## src/rtl/sisc_fetch_unit_pkg.sv

```systemverilog
// Shared definitions for the SISC fetch unit: opcodes, IR field positions,
// fetch FSM states and default parameters.
package sisc_fetch_unit_pkg;

   localparam int AW_DEF = 16;
   localparam int IW_DEF = 32;
   localparam logic [15:0] RST_PC_DEF = 16'h0000;

   localparam int OPC_MSB = 31;
   localparam int OPC_LSB = 28;
   localparam int MM_MSB  = 27;
   localparam int MM_LSB  = 24;
   localparam int IMM_MSB = 15;
   localparam int IMM_LSB = 0;
   localparam int IMM_W   = IMM_MSB - IMM_LSB + 1;

   localparam logic [3:0] OP_NOOP = 4'h0;
   localparam logic [3:0] OP_LD   = 4'h1;
   localparam logic [3:0] OP_STR  = 4'h2;
   localparam logic [3:0] OP_ADD  = 4'h3;
   localparam logic [3:0] OP_SUB  = 4'h4;
   localparam logic [3:0] OP_NOT  = 4'h5;
   localparam logic [3:0] OP_AND  = 4'h6;
   localparam logic [3:0] OP_OR   = 4'h7;
   localparam logic [3:0] OP_BRA  = 4'h8;
   localparam logic [3:0] OP_BRR  = 4'h9;
   localparam logic [3:0] OP_BNE  = 4'hA;
   localparam logic [3:0] OP_BNR  = 4'hB;
   localparam logic [3:0] OP_HLT  = 4'hF;

   typedef enum logic [1:0] {
      F_IDLE = 2'd0,
      F_REQ  = 2'd1,
      F_DROP = 2'd2
   } fetch_state_e;

endpackage

```

## src/rtl/sisc_pc_reg.sv

```systemverilog
// Program counter with next-PC selection: hold, PC+1, absolute or
// PC-relative branch target taken from the IR immediate.
module sisc_pc_reg
   import sisc_fetch_unit_pkg::*;
#(
   parameter int AW = AW_DEF,
   parameter logic [AW-1:0] RST_PC = AW'(RST_PC_DEF)
) (
   input  logic             clk,
   input  logic             rst,
   input  logic             pc_rst,
   input  logic             pc_write,
   input  logic             pc_sel,
   input  logic             br_sel,
   input  logic [IMM_W-1:0] imm,
   output logic [AW-1:0]    pc
);

   logic [AW-1:0] pc_q, pc_d, target;

   // Immediate is taken as-is (no sign extension); sums wrap mod 2^AW.
   always_comb begin
      target = br_sel ? AW'(imm) : pc_q + AW'(imm);
      pc_d   = pc_q;
      if (pc_rst)
         pc_d = RST_PC;
      else if (pc_write)
         pc_d = pc_sel ? target : pc_q + AW'(1);
   end

   always_ff @(posedge clk or posedge rst) begin
      if (rst) pc_q <= RST_PC;
      else     pc_q <= pc_d;
   end

   assign pc = pc_q;

endmodule

```

## src/rtl/sisc_fetch_unit.sv

```systemverilog
// SISC fetch unit: PC, one-entry instruction prefetch buffer, imem request
// FSM and the instruction register feeding ctrl/datapath decode.
module sisc_fetch_unit
   import sisc_fetch_unit_pkg::*;
#(
   parameter int AW = AW_DEF,
   parameter int IW = IW_DEF,
   parameter logic [AW-1:0] RST_PC = AW'(RST_PC_DEF)
) (
   input  logic          clk,
   input  logic          rst,
   input  logic          pc_rst,
   input  logic          pc_write,
   input  logic          pc_sel,
   input  logic          br_sel,
   input  logic          ir_load,
   output logic          imem_req,
   output logic [AW-1:0] imem_addr,
   input  logic          imem_ack,
   input  logic [IW-1:0] imem_rdata,
   output logic [AW-1:0] pc_out,
   output logic [IW-1:0] ir,
   output logic [3:0]    opcode,
   output logic [3:0]    mm,
   output logic          ir_valid
);

   fetch_state_e  state_q, state_d;
   logic [AW-1:0] req_addr_q, req_addr_d;
   logic [AW-1:0] pf_addr_q, pf_addr_d;
   logic [IW-1:0] pf_data_q, pf_data_d;
   logic          pf_valid_q, pf_valid_d;
   logic          ld_pend_q, ld_pend_d;
   logic [AW-1:0] ld_addr_q, ld_addr_d;
   logic [IW-1:0] ir_q, ir_d;
   logic          ir_valid_q, ir_valid_d;
   logic          usable, ack, req_hit, pend_hit, new_ld;

   sisc_pc_reg #(.AW(AW), .RST_PC(RST_PC)) u_pc (
      .clk      (clk),
      .rst      (rst),
      .pc_rst   (pc_rst),
      .pc_write (pc_write),
      .pc_sel   (pc_sel),
      .br_sel   (br_sel),
      .imm      (ir_q[IMM_MSB:IMM_LSB]),
      .pc       (pc_out)
   );

   assign usable   = pf_valid_q && (pf_addr_q == pc_out);
   assign ack      = imem_ack && (state_q != F_IDLE);
   assign req_hit  = (state_q == F_REQ) && (req_addr_q == pc_out);
   assign pend_hit = ld_pend_q && (ld_addr_q == req_addr_q);
   assign new_ld   = ir_load && !ld_pend_q;

   always_comb begin
      state_d    = state_q;
      req_addr_d = req_addr_q;
      pf_addr_d  = pf_addr_q;
      pf_data_d  = pf_data_q;
      pf_valid_d = pf_valid_q;
      ld_pend_d  = ld_pend_q;
      ld_addr_d  = ld_addr_q;
      ir_d       = ir_q;
      ir_valid_d = ir_valid_q;
      if (pc_rst) begin
         ir_d       = '0;
         ir_valid_d = 1'b0;
         pf_valid_d = 1'b0;
         ld_pend_d  = 1'b0;
         // An in-flight request cannot be withdrawn; let it finish and discard it.
         state_d    = (state_q != F_IDLE && !ack) ? F_DROP : F_IDLE;
      end else begin
         if (new_ld) begin
            if (usable) begin
               ir_d       = pf_data_q;
               ir_valid_d = 1'b1;
               pf_valid_d = 1'b0;
            end else if (req_hit && ack) begin
               ir_d       = imem_rdata;
               ir_valid_d = 1'b1;
            end else begin
               ir_valid_d = 1'b0;
               ld_pend_d  = 1'b1;
               ld_addr_d  = pc_out;
            end
         end
         unique case (state_q)
            F_IDLE: begin
               // A pending load owns the next request, even if PC has moved on.
               if (ld_pend_q) begin
                  state_d    = F_REQ;
                  req_addr_d = ld_addr_q;
               end else if (!usable && (new_ld || !pc_write)) begin
                  state_d    = F_REQ;
                  req_addr_d = pc_out;
               end
            end
            F_REQ: begin
               if (ack) begin
                  state_d = F_IDLE;
                  if (pend_hit) begin
                     ir_d       = imem_rdata;
                     ir_valid_d = 1'b1;
                     ld_pend_d  = 1'b0;
                  end else if (!(new_ld && req_hit)) begin
                     pf_addr_d  = req_addr_q;
                     pf_data_d  = imem_rdata;
                     pf_valid_d = 1'b1;
                  end
               end else if (pc_write && !pend_hit && !(new_ld && req_hit)) begin
                  state_d = F_DROP;
               end
            end
            F_DROP: begin
               if (ack) state_d = F_IDLE;
            end
            default: state_d = F_IDLE;
         endcase
      end
   end

   always_ff @(posedge clk or posedge rst) begin
      if (rst) begin
         state_q    <= F_IDLE;
         req_addr_q <= RST_PC;
         pf_addr_q  <= '0;
         pf_data_q  <= '0;
         pf_valid_q <= 1'b0;
         ld_pend_q  <= 1'b0;
         ld_addr_q  <= '0;
         ir_q       <= '0;
         ir_valid_q <= 1'b0;
      end else begin
         state_q    <= state_d;
         req_addr_q <= req_addr_d;
         pf_addr_q  <= pf_addr_d;
         pf_data_q  <= pf_data_d;
         pf_valid_q <= pf_valid_d;
         ld_pend_q  <= ld_pend_d;
         ld_addr_q  <= ld_addr_d;
         ir_q       <= ir_d;
         ir_valid_q <= ir_valid_d;
      end
   end

   assign imem_req  = (state_q != F_IDLE);
   assign imem_addr = req_addr_q;
   assign ir        = ir_q;
   assign ir_valid  = ir_valid_q;
   assign opcode    = ir_q[OPC_MSB:OPC_LSB];
   assign mm        = ir_q[MM_MSB:MM_LSB];

endmodule

```

## config.mk

```make
export PLATFORM = asap7
export DESIGN_NAME = sisc_fetch_unit
export DESIGN_NICKNAME = d
export VERILOG_FILES = /design/src/rtl/sisc_fetch_unit_pkg.sv /design/src/rtl/sisc_pc_reg.sv /design/src/rtl/sisc_fetch_unit.sv
export SDC_FILE = /design/constraint.sdc
export NUM_CORES = 1
export LEC_CHECK = 0
export BUFFER_PORTS_ARGS = -buffer_cell BUFx4_ASAP7_75t_R
export CORE_UTILIZATION = 40
export CORNER = TC
export DETAILED_ROUTE_END_ITERATION = 6
export PLACE_DENSITY = 0.67
export SLEW_MARGIN = 20
export SYNTH_ARGS = -nofsm -noshare
export SYNTH_HDL_FRONTEND = slang
export SYNTH_SLANG_ARGS = --single-unit
```

## constraint.sdc

```tcl
# times in ps, capacitances in fF
create_clock -name clk -period 600 [get_ports clk]
set_input_delay 60 -clock clk [delete_from_list [all_inputs] [get_ports clk]]
set_output_delay 60 -clock clk [all_outputs]
set_load 1 [all_outputs]
```

==> run summary <==
Synth Register Bits -> 133
leakage -> 136.2 nW
FMAX -> 2.184 GHz
CTS resizes -> 0
total track usage -> 9.930%
vias in the first global route -> 9,955
drt total wl -> 3.622 mm
Synth Flop Type -> DFFASRHQNx1
Worst-Margin Slew -> 167.8 ps
status -> finished, final reports clean
synth cell count leaders -> 133 x DFFASRHQNx1, 110 x INVx1, 105 x AO21x1, 94 x NAND2x1, 78 x OA21x2
Post-Synthesis Cells -> 1,072
CP Launch Type -> flop
final hold vios -> 0
Reg clk slew, reported paths -> 17 ps
global-route wire length before repair -> 5.482 mm
relative slew slack -> 47.56%
Routability Congestion -> 0.5715
top-area cell type share of the netlist area -> 34.63%
clock tree root driver cell -> BUFx4
antenna cells -> 0
final instance area -> 168.7 µm²
DP Area -> 161.0 µm²
RSZ-0062 raised after global routing -> false
synth unique cells -> 48
Synth area leaders -> DFFASRHQNx1 35%, AOI211x1 6.4%, AO21x1 6.3%, NAND2x1 5.6%, OA21x2 5.5%
die height -> 21.08 µm
die area -> 444.3 µm²
mean area per synthesized cell -> 0.1358 µm²
Yosys top cell by area -> DFFASRHQNx1
crit share post-route -> 76.33%
max_cap viols -> 0
cell area after synthesis -> 145.6 µm²
Via density -> 7.659
Worst VDD drop -> 1.842 mV
H-tree Lvls -> 4
Data arrival, critical path -> 519 ps
Final min period -> 458.0 ps
total grt overflow -> 0
Pwr per Cell Area -> 5545 nW/µm²
IO Pins -> 114
synthesis-to-finish area growth -> 15.87%
largest net degree at the start of global routing -> 66
# setup viols final -> 0
dpl ws -> 157.2 ps
skew final -> 6.117 ps
WS Path Type -> flop to flop
nets@finish -> 1,331
CORE AREA -> 359.3 µm²
fin util -> 46.96%
FP Rows -> 70
Setup crit end kind -> flop
Final ANT Viol Nets -> 0
setup bufs post-CTS -> 0
DRT iter0 DRCs -> 263
DIE WIDTH -> 21.08 µm
Max FO, Critical Path -> 17
Buffers on Ports -> 113
clock sink total -> 133
Hold WC Path Type -> input port to flop
sequential share of the synthesized area -> 34.63%
clock latency on the worst-skew pair -> 87 ps
ys async rst share -> 100.0%
setup_tns -> 0 ps
most numerous cell in the Yosys netlist -> DFFASRHQNx1
Syn. warnings -> 1
drt wl/cell -> 2.510 µm
hpwl dp -> 2.550 mm
deepest clock path buffer count -> 2
Slew Viols, Final -> 0
setup ws final -> 142.0 ps
share of layout cells above drive strength 1 -> 37.84%
Inserted Clock Buffers -> 17
Initial Util -> 40.53%
DR pass1 iterations -> 4
TritonCTS clock tree -> built
DR vias -> 11,050
residual DRC count -> 0
Critical Path RT -> 661 ps
==> path summary, 6_finish.rpt <==
kind / start / end / slack [ps] / cells past startpoint
max in group asynchronous: rst / pf_data_q[18]$_DFFE_PP0P_ / 441 / 6
max reg2reg: u_pc.pc[2]$_DFFE_PP0P_ / ir[26]$_DFF_PP0_ / 142 / 8
min reg2reg: pf_data_q[20]$_DFFE_PP0P_ / pf_data_q[20]$_DFFE_PP0P_ / 69 / 2
min in group asynchronous: rst / u_pc.pc[4]$_DFFE_PP0P_ / 23 / 4
max: u_pc.pc[2]$_DFFE_PP0P_ / ir[26]$_DFF_PP0_ / 142 / 8
min: imem_ack / state_q[0]$_DFFE_PP0P_ / 9 / 3
==> state kept, by name, indices dropped and copies added, names as in the netlist <==
signal      flops
u_pc.pc        16
ir             32
imem_addr      16
ir_valid        1
ld_pend_q       1
ld_addr_q      16
pf_addr_q      16
pf_data_q      32
pf_valid_q      1
state_q         2
==> through the flow <==
step / cells / power, mW / hold WS, ps
finish: 1443 / 0.9354 / 8.521
global placement: 1375 / 0.6562 / 69.39
floorplan: 1204 / 0.6016 / 67.54
global route: 1443 / 0.9633 / 2.246
detailed placement: 1377 / 0.6608 / 69.49
CTS: 1442 / 0.9369 / 4.019
==> per-layer routing <==
layer / wire length [µm] / track usage, % / up-vias
M7: 0 / 0 / -
M4: 332 / 2.408 / 85
M3: 1825 / 20.33 / 723
M1: - / - / 3998
M5: 83 / 2.156 / 2
M6: 0 / 0 / 0
M2: 1380 / 23.41 / 6244
==> final cells by class <==
type / count / area [µm²]
Fill cell: 1817 / 190.5
Multi-Input combinational cell: 726 / 81.75
Sequential cell: 133 / 50.42
Timing Repair Buffer: 167 / 16.46
Tie cell: 133 / 5.817
Inverter: 112 / 4.972
Clock buffer: 23 / 4.432
Tap cell: 140 / 4.082
Clock inverter: 9 / 0.7727
==> power by group <==
part	switching, mW	total [mW]	internal, mW
clock	0.115	0.274	0.158
sequential	0.0576	0.353	0.295
combinational	0.128	0.309	0.181
==> kinds of logic after synthesis <==
family	count (synthesis)	share of synthesized area, %
AO/OA/AOI/OAI	344	28.61
XOR/XNOR	69	7.611
adder cells (fa/ha/maj)	7	0.6810
buffers and inverters	212	9.193
flip-flops	133	34.63
other	1	0.03004
AND/OR/NAND/NOR	306	19.25
==> cells in the final DEF (no fill, tap or decap), types with 35 or more instances in the layout <==
master and n:
OA21x2 78, TIEHIx1 133, AOI211x1 53, AO21x1 105
NAND2x1 94, AND3x1 56, INVx1 109, BUFx4 114
BUFx2 35, OR2x2 41, XNOR2x2 45, DFFASRHQNx1 133
==> worst max-delay path: stages, from the launching register on <==
cell	delay, ps
DFFASRHQNx1	105
INVx1	50
OA211x2	43
NAND3x1	12
OR5x1	93
BUFx3	57
AO21x1	29
AND3x1	18
AOI211x1	15
==> timing repair <==
action,in CTS,in global routing
endpoints found under the setup margin,0,0
hold endpoints to repair,70,2
hold buffers,33,1
Note: power is estimated with default switching activity, not from simulation.
